## src/rtl/clk_reg_pkg.sv

```systemverilog
// rtl/clk_reg_pkg.sv - CLK register field positions, encodings and sequencer states
package clk_reg_pkg;

  localparam int BIT_RESET  = 7;
  localparam int BIT_PLLENA = 6;
  localparam int BIT_OSCENA = 5;
  localparam int OSCM_MSB   = 4;
  localparam int OSCM_LSB   = 3;
  localparam int CLKSEL_MSB = 2;
  localparam int CLKSEL_LSB = 0;

  typedef enum logic [2:0] {
    CLKSEL_RCFAST = 3'd0,
    CLKSEL_RCSLOW = 3'd1,
    CLKSEL_XINPUT = 3'd2,
    CLKSEL_XTAL1  = 3'd3,
    CLKSEL_PLL2X  = 3'd4,
    CLKSEL_PLL4X  = 3'd5,
    CLKSEL_PLL8X  = 3'd6,
    CLKSEL_PLL16X = 3'd7
  } clksel_e;

  typedef enum logic [2:0] {
    ST_IDLE   = 3'd0,
    ST_ENABLE = 3'd1,
    ST_WAIT   = 3'd2,
    ST_SWITCH = 3'd3,
    ST_RESREQ = 3'd4
  } state_e;

  localparam logic [7:0] CFG_RESET = 8'h00;

endpackage

```

## src/rtl/settle_timer.sv

```systemverilog
// rtl/settle_timer.sv - loadable down-counter that parks at zero
module settle_timer #(
  parameter int CNT_W = 21
) (
  input  logic             clk,
  input  logic             nres,
  input  logic             load,
  input  logic [CNT_W-1:0] value,
  output logic             done
);

  logic [CNT_W-1:0] count_q;

  always_ff @(posedge clk) begin
    if (!nres) begin
      count_q <= '0;
    end else if (load) begin
      count_q <= value;
    end else if (count_q != '0) begin
      count_q <= count_q - CNT_W'(1);
    end
  end

  assign done = (count_q == '0);

endmodule

```

## src/rtl/clkset_ctl.sv

```systemverilog
// rtl/clkset_ctl.sv - CLKSET write sequencer feeding the clock divider cfg bus
module clkset_ctl
  import clk_reg_pkg::*;
#(
  parameter int OSC_WAIT  = 1600000,
  parameter int PLL_WAIT  = 16000,
  parameter int RES_PULSE = 16,
  parameter int CNT_W     = 21
) (
  input  logic       clk,
  input  logic       nres,
  input  logic       wr,
  input  logic [7:0] wdata,
  output logic [7:0] cfg,
  output logic       busy,
  output logic       sw_res
);

  localparam int MAX_WAIT = (OSC_WAIT > PLL_WAIT) ? OSC_WAIT : PLL_WAIT;
  localparam int RES_W    = $clog2(RES_PULSE) + 1;

  state_e           state_q;
  logic [6:0]       cfg_q;
  logic [6:0]       target_q;
  logic [6:0]       pend_q;
  logic             pend_vld_q;
  logic             sw_res_q;
  logic [CNT_W-1:0] wait_q;
  logic [RES_W-1:0] res_cnt_q;

  logic             wr_cfg;
  logic             wr_rst;
  logic             cand_vld;
  logic [6:0]       cand;
  logic             osc_up;
  logic             pll_up;
  logic             decide;
  logic             timer_done;
  logic [CNT_W-1:0] wait_d;

  assign wr_cfg = wr & ~wdata[BIT_RESET];
  assign wr_rst = wr & wdata[BIT_RESET];

  // The newest write always wins, whether it arrives now or was parked earlier.
  assign cand_vld = wr_cfg | pend_vld_q;
  assign cand     = wr_cfg ? wdata[6:0] : pend_q;
  assign osc_up   = cand[BIT_OSCENA] & ~cfg_q[BIT_OSCENA];
  assign pll_up   = cand[BIT_PLLENA] & ~cfg_q[BIT_PLLENA];
  assign decide   = (state_q == ST_IDLE) || (state_q == ST_SWITCH);

  always_comb begin
    wait_d = CNT_W'(PLL_WAIT);
    if (osc_up && pll_up) begin
      wait_d = CNT_W'(MAX_WAIT);
    end else if (osc_up) begin
      wait_d = CNT_W'(OSC_WAIT);
    end
  end

  settle_timer #(.CNT_W(CNT_W)) u_settle_timer (
    .clk   (clk),
    .nres  (nres),
    .load  (state_q == ST_ENABLE),
    .value (wait_q),
    .done  (timer_done)
  );

  always_ff @(posedge clk) begin
    if (!nres) begin
      state_q    <= ST_IDLE;
      cfg_q      <= CFG_RESET[6:0];
      target_q   <= '0;
      pend_q     <= '0;
      pend_vld_q <= 1'b0;
      wait_q     <= '0;
      res_cnt_q  <= '0;
      sw_res_q   <= 1'b0;
    end else if (wr_rst) begin
      state_q    <= ST_RESREQ;
      cfg_q      <= CFG_RESET[6:0];
      pend_vld_q <= 1'b0;
      sw_res_q   <= 1'b1;
      res_cnt_q  <= RES_W'(RES_PULSE - 1);
    end else begin
      case (state_q)
        ST_IDLE, ST_SWITCH: begin
          if (cand_vld) begin
            pend_vld_q <= 1'b0;
            target_q   <= cand;
            // Raise enables now but keep the old CLKSEL until the source settles.
            if (osc_up || pll_up) begin
              cfg_q   <= {cand[BIT_PLLENA:OSCM_LSB], cfg_q[CLKSEL_MSB:CLKSEL_LSB]};
              wait_q  <= wait_d;
              state_q <= ST_ENABLE;
            end else begin
              cfg_q   <= cand;
              state_q <= ST_SWITCH;
            end
          end else begin
            state_q <= ST_IDLE;
          end
        end
        ST_ENABLE: state_q <= ST_WAIT;
        ST_WAIT: begin
          if (timer_done) begin
            cfg_q   <= target_q;
            state_q <= ST_SWITCH;
          end
        end
        ST_RESREQ: begin
          if (res_cnt_q == '0) begin
            sw_res_q <= 1'b0;
            state_q  <= ST_IDLE;
          end else begin
            res_cnt_q <= res_cnt_q - RES_W'(1);
          end
        end
        default: state_q <= ST_IDLE;
      endcase
      if (wr_cfg && !decide) begin
        pend_q     <= wdata[6:0];
        pend_vld_q <= 1'b1;
      end
    end
  end

  assign cfg    = {1'b0, cfg_q};
  assign busy   = (state_q != ST_IDLE) | pend_vld_q;
  assign sw_res = sw_res_q;

endmodule
```

## config.mk

```make
export PLATFORM = ihp-sg13g2
export DESIGN_NAME = clkset_ctl
export DESIGN_NICKNAME = d
export VERILOG_FILES = /design/src/rtl/clk_reg_pkg.sv /design/src/rtl/settle_timer.sv /design/src/rtl/clkset_ctl.sv
export SDC_FILE = /design/constraint.sdc
export NUM_CORES = 1
export LEC_CHECK = 0
export BUFFER_PORTS_ARGS = -buffer_cell sg13g2_buf_2
export CAP_MARGIN = 10
export CELL_PAD_IN_SITES_DETAIL_PLACEMENT = 2
export CELL_PAD_IN_SITES_GLOBAL_PLACEMENT = 2
export CORE_MARGIN = 35
export CORE_UTILIZATION = 35
export CTS_CLUSTER_SIZE = 5
export DETAILED_ROUTE_END_ITERATION = 12
export PLACE_DENSITY_LB_ADDON = 0.1
export SLEW_MARGIN = 25
export SYNTH_ARGS = -nofsm -noshare
export SYNTH_HDL_FRONTEND = slang
export SYNTH_HIERARCHICAL = 1
export SYNTH_SLANG_ARGS = --single-unit
export TNS_END_PERCENT = 10
```

## constraint.sdc

```tcl
create_clock -name clk -period 3.5 [get_ports clk]
set_input_delay 0.525 -clock clk [delete_from_list [all_inputs] [get_ports clk]]
set_output_delay 0.525 -clock clk [all_outputs]
set_load 0.05 [all_outputs]
```

==> flow_metrics.env, run 1 <==
export IMPL_status="complete, no violations"
export IMPL_grt_setup_unrepaired="no"
export IMPL_die_w_um=197
export IMPL_grt_pass1_wl_mm=18.7
export IMPL_ys_seq_elements=55
export IMPL_startpoint_type="flop"
export IMPL_fin_crit_sh=0.491
export IMPL_p_per_area_mw_per_mm2=267
export IMPL_fp_coreArea_mm2=0.0153
export IMPL_num_antenna_cells=0
export IMPL_final_util=0.419
export IMPL_period_needed_ns=1.72
export IMPL_pre_cts_ws_ns=1.79
export IMPL_cts_buffers=9
export IMPL_die_h_um=197
export IMPL_wl_per_cell_um=26.8
export IMPL_grt_start_max_net_pins=9
export IMPL_gp_routability_congestion=0.474
export IMPL_leakagePower_nw=566
export IMPL_synth_largest_area_cell="dfrbpq_1"
export IMPL_placed_cell_area_mm2=0.00629
export IMPL_cts_tree="built"
export IMPL_maxCapViolCount=0
export IMPL_worstSetupPathType="reg -> reg"
export IMPL_cts_resized_gates=0
export IMPL_stdcell_area_mm2=0.00642
export IMPL_yosysTopAreaCellShare=0.476
export IMPL_vias=2544
export IMPL_viasPerCell=5.76
export IMPL_n_fill_cell=1041
export IMPL_h_tree_depth=3
export IMPL_dr_pass1_iters=4
export IMPL_clock_fmax_ghz=0.582
export IMPL_cts_root_buf="buf_4"
export IMPL_syn_to_final_growth_pct=13.4
export IMPL_drt_initial_drc_count=112
export IMPL_min_path_type="reg -> reg"
export IMPL_die_area_mm2=0.0389
export IMPL_yosys_warnings=4
export IMPL_drc=0
export IMPL_initial_core_util=0.370
export IMPL_final_nets=454
export IMPL_nWellTaps=0
export IMPL_path_max_fanout=8
export IMPL_cp_data_arrival_time_ns=1.83
export IMPL_grt_pass1_vias=2786
export IMPL_synth_area_mm2=0.00566
export IMPL_tns_ns=0
export IMPL_cts_setup_buffers=0
export IMPL_hold_viol=0
export IMPL_slew_viol_final=0
export IMPL_tightestPinTransition_ns=0.473
export IMPL_drt_total_wl_mm=11.8
export IMPL_dp_hpwl_mm=9.35
export IMPL_hold_buffers=0
export IMPL_peakVddDrop_mv=3.27
export IMPL_required_ns=3.61
export IMPL_ys_types=39
export IMPL_drive_gt1_frac=0.0950
export IMPL_slew_headroom=0.811
export IMPL_clock_sinks=55
export IMPL_drv_fanout=0
export IMPL_grt_usage=0.0413
export IMPL_synth_seq_area_share=0.476
export IMPL_insertion_delay_ns=0.24
export IMPL_crit_path_end_kind="flop"
export IMPL_setup_viol=0
export IMPL_postRouteAntennaNets=0
export IMPL_avgSynthCellArea_um2=16.4
export IMPL_grt_overflow_total=0
export IMPL_synthTopCellsByArea="dfrbpq_1 (48%), mux2_1 (7.4%), o21ai_1 (4.3%)"
export IMPL_clock_skew_ns=0.00503
export IMPL_setup_ws_ns=1.78
export IMPL_clk_path_buf_depth=2
export IMPL_ioPinCount=21
export IMPL_netlist_instances=346
export IMPL_path_clk_slew_ns=0.05
export IMPL_antenna_found_initial=0
export IMPL_num_rows=32
export IMPL_port_buffers=19
export IMPL_synth_flop_cell="dfrbpq_1"
stage by stage:
stage | hold slack, ns | power [mW] | std cells
2_1_floorplan | 0.266 | 1.38 | 411
4_1_cts | 0.317 | 1.73 | 442
3_5_place_dp | 0.300 | 1.49 | 432
3_3_place_gp | 0.285 | 1.48 | 432
5_1_grt | 0.337 | 1.81 | 442
6_report | 0.308 | 1.72 | 442
per-layer routing:
| metal | wire [µm] | GRT usage |
|---|---|---|
| Metal5 | 0 | 0 |
| Metal4 | 224 | 0.000996 |
| Metal3 | 4760 | 0.0605 |
| Metal2 | 6850 | 0.109 |
synthesized netlist by cell type (4+ instances only):
cell type / n
nor2_1: 33
nand2_1: 21
and3_1: 4
nor4_1: 12
a21oi_1: 21
dfrbpq_1: 55
nand3_1: 8
inv_1: 13
mux2_1: 23
nand4_1: 6
o21ai_1: 27
nor3_1: 24
buf_2: 4
nand2b_1: 11
and2_1: 14
xnor2_1: 6
or4_1: 8
nor2b_1: 6
buf_1: 7
or2_1: 9
xor2_1: 4
layout by cell type (no fill, tap or decap), types with 9 or more instances in the layout:
cell type / n
nor3_1: 24
nand2_1: 21
tiehi: 55
a21oi_1: 21
dfrbpq_1: 55
nand2b_1: 11
tielo: 13
nor4_1: 12
inv_1: 14
buf_4: 9
or2_1: 9
and2_1: 14
o21ai_1: 27
mux2_1: 23
buf_2: 19
buf_1: 16
nor2_1: 33
logic make-up (layout without fill, tap and decap cells):
family | after synthesis | count (layout) | share of synthesized area
AO/OA/AOI/OAI | 54 | 54 | 0.0910
AND/OR/NAND/NOR | 172 | 172 | 0.286
flip-flops | 55 | 55 | 0.476
buffers and inverters | 27 | 58 | 0.0372
multiplexers | 25 | 25 | 0.0807
XOR/XNOR | 10 | 10 | 0.0256
other | 3 | 68 | 0.00384
report_power, final:
part	internal, mW	switching [mW]
registers	0.967	0.0586
logic	0.184	0.272
clock network	0.0959	0.139
flip-flops by register name (all words and copies together) (netlist names):
name                    cells
cfg_q                       7
pend_q                      7
pend_vld_q                  1
res_cnt_q                   5
state_q                     3
sw_res                      1
target_q                    7
u_settle_timer/count_q     21
wait_q                      3
critical path: stages (launching register included):
cell and delay (ns):
dfrbpq_1 0.24, nor4_1 0.30, nand3_1 0.26, nor2_1 0.11, nand2b_1 0.09, and2_1 0.10, a22oi_1 0.12, buf_1 0.17
nand2b_1 0.12, a21oi_1 0.08
final timing paths:
path | to | start | slack, ns | depth (start not counted)
min | res_cnt_q[4] | res_cnt_q[4] | 0.31 | 2
min reg2reg | res_cnt_q[4] | res_cnt_q[4] | 0.31 | 2
max | cfg_q[4] | u_settle_timer/count_q[0] | 1.78 | 9
max reg2reg | cfg_q[4] | u_settle_timer/count_q[0] | 1.78 | 9
layout make-up:
class                      instances  area, µm²  share of cell area
timing repair buffer              35        288              0.0449
clock buffer                       9        131              0.0203
tie                               68        494              0.0769
sequential                        55       2690               0.420
clock inverter                     1       5.44            0.000848
inverter                          13       70.8              0.0110
multi-input combinational        261       2740               0.426
(Power assumes the default switching activity.)
==> inputs of run 2 (changes only) <==
ABC_AREA = 1   (was unset)
clock period = 1.5 ns   (was 3.5 ns; I/O delays follow)
==> flow_metrics.env, run 2 <==
export IMPL_h_tree_depth=3
export IMPL_worstSetupPathType="reg -> reg"
export IMPL_largest_register_ffs=21
export IMPL_yosysTopAreaCellShare=0.497
export IMPL_largest_register="u_settle_timer/count_q"
export IMPL_avgSynthCellArea_um2=14.1
export IMPL_syn_to_final_growth_pct=18.2
export IMPL_path_clk_slew_ns=0.05
export IMPL_gp_routability_congestion=0.481
export IMPL_final_common_cell="a21oi_1"
export IMPL_die_h_um=194
export IMPL_dr_wl_metal4_um=23
export IMPL_synth_common_cells="a21oi_1 (58), dfrbpq_1 (55), nand2_1 (53), nor2_1 (49), inv_1 (46)"
export IMPL_drc=0
export IMPL_tns_ns=0
export IMPL_status="complete, no violations"
export IMPL_drt_initial_drc_count=80
export IMPL_layout_common_cells="a21oi_1 (57), tiehi (55), dfrbpq_1 (53)"
export IMPL_initial_core_util=0.360
export IMPL_slew_viol_final=0
export IMPL_synth_seq_area_share=0.497
export IMPL_synthTopCellsByArea="dfrbpq_1 (50%), a21oi_1 (9.7%), nand2_1 (7.1%)"
export IMPL_top_layer="Metal4"
export IMPL_leakagePower_nw=545
export IMPL_viasPerCell=5.22
export IMPL_vias=2600
export IMPL_grt_setup_unrepaired="yes"
export IMPL_worstPathCellList="nor2_2 > nand4_1 > nor3_2 > nand4_1 > nor3_2 > nand2_2 > nand2_2 > inv_2 > a21oi_2 > nand2_2 > nor2b_1"
export IMPL_tightestPinTransition_ns=0.198
export IMPL_hold_viol=0
export IMPL_wl_metal2_mm=6.69
export IMPL_peakVddDrop_mv=9.29
export IMPL_synth_largest_area_cell="dfrbpq_1"
export IMPL_synth_flop_cell="dfrbpq_1"
export IMPL_setup_viol=0
export IMPL_drive_gt1_frac=0.135
export IMPL_crit_family="simple AND/OR/NAND/NOR gates"
export IMPL_dp_hpwl_mm=9.02
export IMPL_yosys_warnings=4
export IMPL_grt_overflow_total=0
export IMPL_wl_per_cell_um=22.7
export IMPL_slew_headroom=0.921
export IMPL_dr_pass1_iters=4
export IMPL_die_w_um=194
export IMPL_fp_coreArea_mm2=0.0150
export IMPL_setup_ws_ns=0.0375
export IMPL_required_ns=1.62
export IMPL_maxCapViolCount=0
export IMPL_pre_cts_ws_ns=-0.00495
export IMPL_grt_usage=0.0397
export IMPL_clock_fmax_ghz=0.684
export IMPL_insertion_delay_ns=0.23
export IMPL_final_nets=510
export IMPL_ioPinCount=21
export IMPL_path_max_fanout=4
export IMPL_nWellTaps=0
export IMPL_fin_crit_sh=0.975
export IMPL_ys_seq_elements=55
export IMPL_num_rows=32
export IMPL_p_per_area_mw_per_mm2=687
export IMPL_clock_skew_ns=0.00546
export IMPL_postRouteAntennaNets=0
export IMPL_die_area_mm2=0.0378
export IMPL_crit_buf_inv=1
export IMPL_clock_sinks=55
export IMPL_crit_path_end_kind="flop"
export IMPL_cp_data_arrival_time_ns=1.59
export IMPL_synth_area_mm2=0.00542
export IMPL_startpoint_type="flop"
export IMPL_grt_pass1_wl_mm=18.0
export IMPL_netlist_instances=383
export IMPL_antenna_found_initial=0
export IMPL_wl_metal3_mm=4.58
export IMPL_cts_tree="built"
export IMPL_ys_types=29
export IMPL_grt_start_max_net_pins=9
export IMPL_cts_buffers=9
export IMPL_grt_pass1_vias=2884
export IMPL_critPathMostFrequentCell="nand2_2"
export IMPL_port_buffers=19
export IMPL_yosysMostFrequentCell="a21oi_1"
export IMPL_min_path_type="in -> reg"
export IMPL_cpPeakStageDelay_ns=0.20
export IMPL_period_needed_ns=1.46
export IMPL_num_antenna_cells=0
export IMPL_cts_root_buf="buf_4"
export IMPL_cp_slowest_cell="dfrbpq_2"
export IMPL_drt_total_wl_mm=11.3
export IMPL_drv_fanout=0
export IMPL_clk_path_buf_depth=2
==> run 2: changes by cell type after synthesis, moves of 13 or more <==
cell     before  now
nor3_1       24   11
mux2_1       23    0
and2_1       14    1
inv_1        13   46
a21oi_1      21   58
nor2_1       33   49
nand2_1      21   53
==> run 2: logic make-up after synthesis <==
family          Yosys count  synth area share
simple gates            169             0.262
compound gates           88             0.147
flops                    55             0.497
other cells               3           0.00402
xor+xnor                  5            0.0134
buf+inv                  63            0.0757
==> run 2: through the flow <==
stage	hold WS, ns	instances	area (µm²)	utilization	total power, mW
finish	0.187	498	6400	0.426	4.40
global route	0.162	498	6400	0.426	4.68
CTS	0.175	496	6320	0.420	4.38
detailed placement	0.283	486	6180	0.411	3.80
global placement	0.276	486	6180	0.411	3.75
floorplan	0.266	448	5890	-	3.39
==> run 2: tightest hold or removal path, stage by stage <==
cell and delay [ns]:
buf_2 0.06, inv_1 0.05, a21oi_1 0.06
==> run 2: final timing paths <==
kind,from,to,slack [ns],cells past startpoint
worst max-delay path,u_settle_timer/count_q[0],cfg_q[1],0.04,11
worst min-delay path,wdata[0],pend_q[0],0.19,3
worst max register to register,u_settle_timer/count_q[0],cfg_q[1],0.04,11
worst min register to register,pend_q[5],pend_q[5],0.29,2
==> run 2: report_power, final <==
part,switching (mW),internal (mW)
Combinational,0.823,0.547
Clock,0.330,0.224
Sequential,0.0998,2.37
==> run 2: final cells by class <==
type	count	area, µm²
multi-input combinational	262	2330
timing repair buffer	53	461
fill	1057	8630
clock inverter	1	5.44
tie	68	494
inverter	50	288
clock buffer	9	131
sequential	55	2700
==> run 2: what timing repair did <==
item	4_1_cts	5_1_grt
setup buffers	0	2
hold buffers	0	0
setup endpoints to repair	6	21
resized for setup	1	16
pin swaps	0	5
==> run 2: routing by layer <==
metal	global-route usage	vias to the layer above
Metal5	0	-
Metal4	0	0
Metal3	0.0593	8
Metal2	0.104	1148
Metal1	-	1444
==> inputs of run 3 (changes only) <==
ABC_AREA = unset   (was 1)
==> flow_metrics.env, run 3 (synthesized netlist as in run 1, its figures left out) <==
export IMPL_status="complete, no violations"
export IMPL_insertion_delay_ns=0.24
export IMPL_die_h_um=197
export IMPL_wl_metal2_mm=7.42
export IMPL_tns_ns=0
export IMPL_num_antenna_cells=0
export IMPL_clock_skew_ns=0.00619
export IMPL_required_ns=1.62
export IMPL_startpoint_type="flop"
export IMPL_h_tree_depth=3
export IMPL_drt_total_wl_mm=12.3
export IMPL_placed_cell_area_mm2=0.00643
export IMPL_clock_fmax_ghz=0.723
export IMPL_leakagePower_nw=555
export IMPL_die_area_mm2=0.0389
export IMPL_cts_resized_gates=0
export IMPL_setup_viol=0
export IMPL_die_w_um=197
export IMPL_largest_register="u_settle_timer/count_q"
export IMPL_dp_hpwl_mm=9.79
export IMPL_final_common_cell="tiehi"
export IMPL_slew_headroom=0.882
export IMPL_postRouteAntennaNets=0
export IMPL_layout_common_cells="tiehi (55), dfrbpq_1 (54), buf_1 (34)"
export IMPL_viasPerCell=5.65
export IMPL_p_per_area_mw_per_mm2=626
export IMPL_worstSetupPathType="reg -> reg"
export IMPL_vias=2611
export IMPL_cpPeakStageDelay_ns=0.23
export IMPL_crit_path_end_kind="flop"
export IMPL_drv_fanout=0
export IMPL_grt_setup_unrepaired="no"
export IMPL_final_nets=474
export IMPL_hold_buffers=0
export IMPL_cts_tree="built"
export IMPL_dr_pass1_iters=4
export IMPL_cp_slowest_cell="or4_1"
export IMPL_cp_data_arrival_time_ns=1.51
export IMPL_drc=0
export IMPL_gp_routability_congestion=0.473
export IMPL_num_rows=32
export IMPL_worstPathCellList="or4_1 > or4_1 > nor2_2 > nand2b_1 > and2_1 > a22oi_1 > nor2_2 > mux2_1"
export IMPL_dr_wl_metal4_um=194
export IMPL_largest_register_ffs=21
export IMPL_ioPinCount=21
export IMPL_fp_coreArea_mm2=0.0153
export IMPL_period_needed_ns=1.38
export IMPL_path_max_fanout=3
export IMPL_wl_metal3_mm=4.66
export IMPL_drt_initial_drc_count=77
export IMPL_nWellTaps=0
export IMPL_drive_gt1_frac=0.104
export IMPL_syn_to_final_growth_pct=16.6
export IMPL_clock_sinks=55
export IMPL_r2r_setup_slack_ns=0.12
export IMPL_antenna_found_initial=0
export IMPL_initial_core_util=0.370
export IMPL_wl_per_cell_um=26.6
export IMPL_cts_root_buf="buf_4"
export IMPL_peakVddDrop_mv=6.77
export IMPL_grt_pass1_vias=2897
export IMPL_cts_buffers=9
export IMPL_stdcell_area_mm2=0.00660
export IMPL_tightestPinTransition_ns=0.295
export IMPL_port_buffers=19
export IMPL_grt_pass1_wl_mm=19.1
export IMPL_grt_start_max_net_pins=9
export IMPL_fin_crit_sh=0.922
export IMPL_grt_overflow_total=0
export IMPL_path_clk_slew_ns=0.06
export IMPL_cts_setup_buffers=0
export IMPL_grt_usage=0.0422
export IMPL_maxCapViolCount=0
export IMPL_min_path_type="in -> reg"
export IMPL_fin_total_pwr_mw=4.13
export IMPL_clk_path_buf_depth=2
export IMPL_slew_viol_final=0
export IMPL_hold_viol=0
-- run 3: cell type report --
class / count / area [µm²]
Sequential cell: 55 / 2700
Multi-Input combinational cell: 261 / 2760
Clock buffer: 9 / 131
Timing Repair Buffer: 55 / 443
Tie cell: 68 / 494
Clock inverter: 1 / 5.44
Fill cell: 1052 / 8730
Inverter: 13 / 70.8
-- run 3: final timing paths --
path                              startpoint                          to  depth (start not counted)
setup reg to reg  u_settle_timer/count_q[12]                    cfg_q[0]                          8
hold / removal                          nres  u_settle_timer/count_q[16]                          3
setup / recovery  u_settle_timer/count_q[12]                    cfg_q[0]                          8
hold reg to reg                     cfg_q[3]                    cfg_q[3]                          2
-- run 3: power by group --
part / internal [mW] / total (mW) / switching [mW]
logic: 0.500 / 1.20 / 0.701
clock network: 0.224 / 0.561 / 0.336
registers: 2.26 / 2.37 / 0.113
-- run 3: routing by layer --
layer / global-route usage / vias up / share of wire
Metal5: 0 / - / 0
Metal4: 0 / 0 / 0.016
Metal3: 0.0601 / 23 / 0.38
Metal2: 0.115 / 1166 / 0.60
Metal1: - / 1422 / -
-- run 3: worst max-delay path: cells and delay by family, from the launching register on --
kind | cells | cell delay, ns
DFF | 1 | 0.19
and+or+nand+nor | 6 | 0.80
muxes | 1 | 0.19
AOI/OAI and AO/OA | 1 | 0.09
-- run 3: through the flow --
stage                     hold slack, ns  setup WS (ns)   util  cells
after floorplan                    0.266         0.0189      -    411
after global placement             0.282         0.0894  0.420    452
after detailed placement           0.298         0.0326  0.420    452
after CTS                          0.203        0.00447  0.429    462
after global routing               0.196        0.00583  0.431    462
final                              0.206          0.117  0.431    462
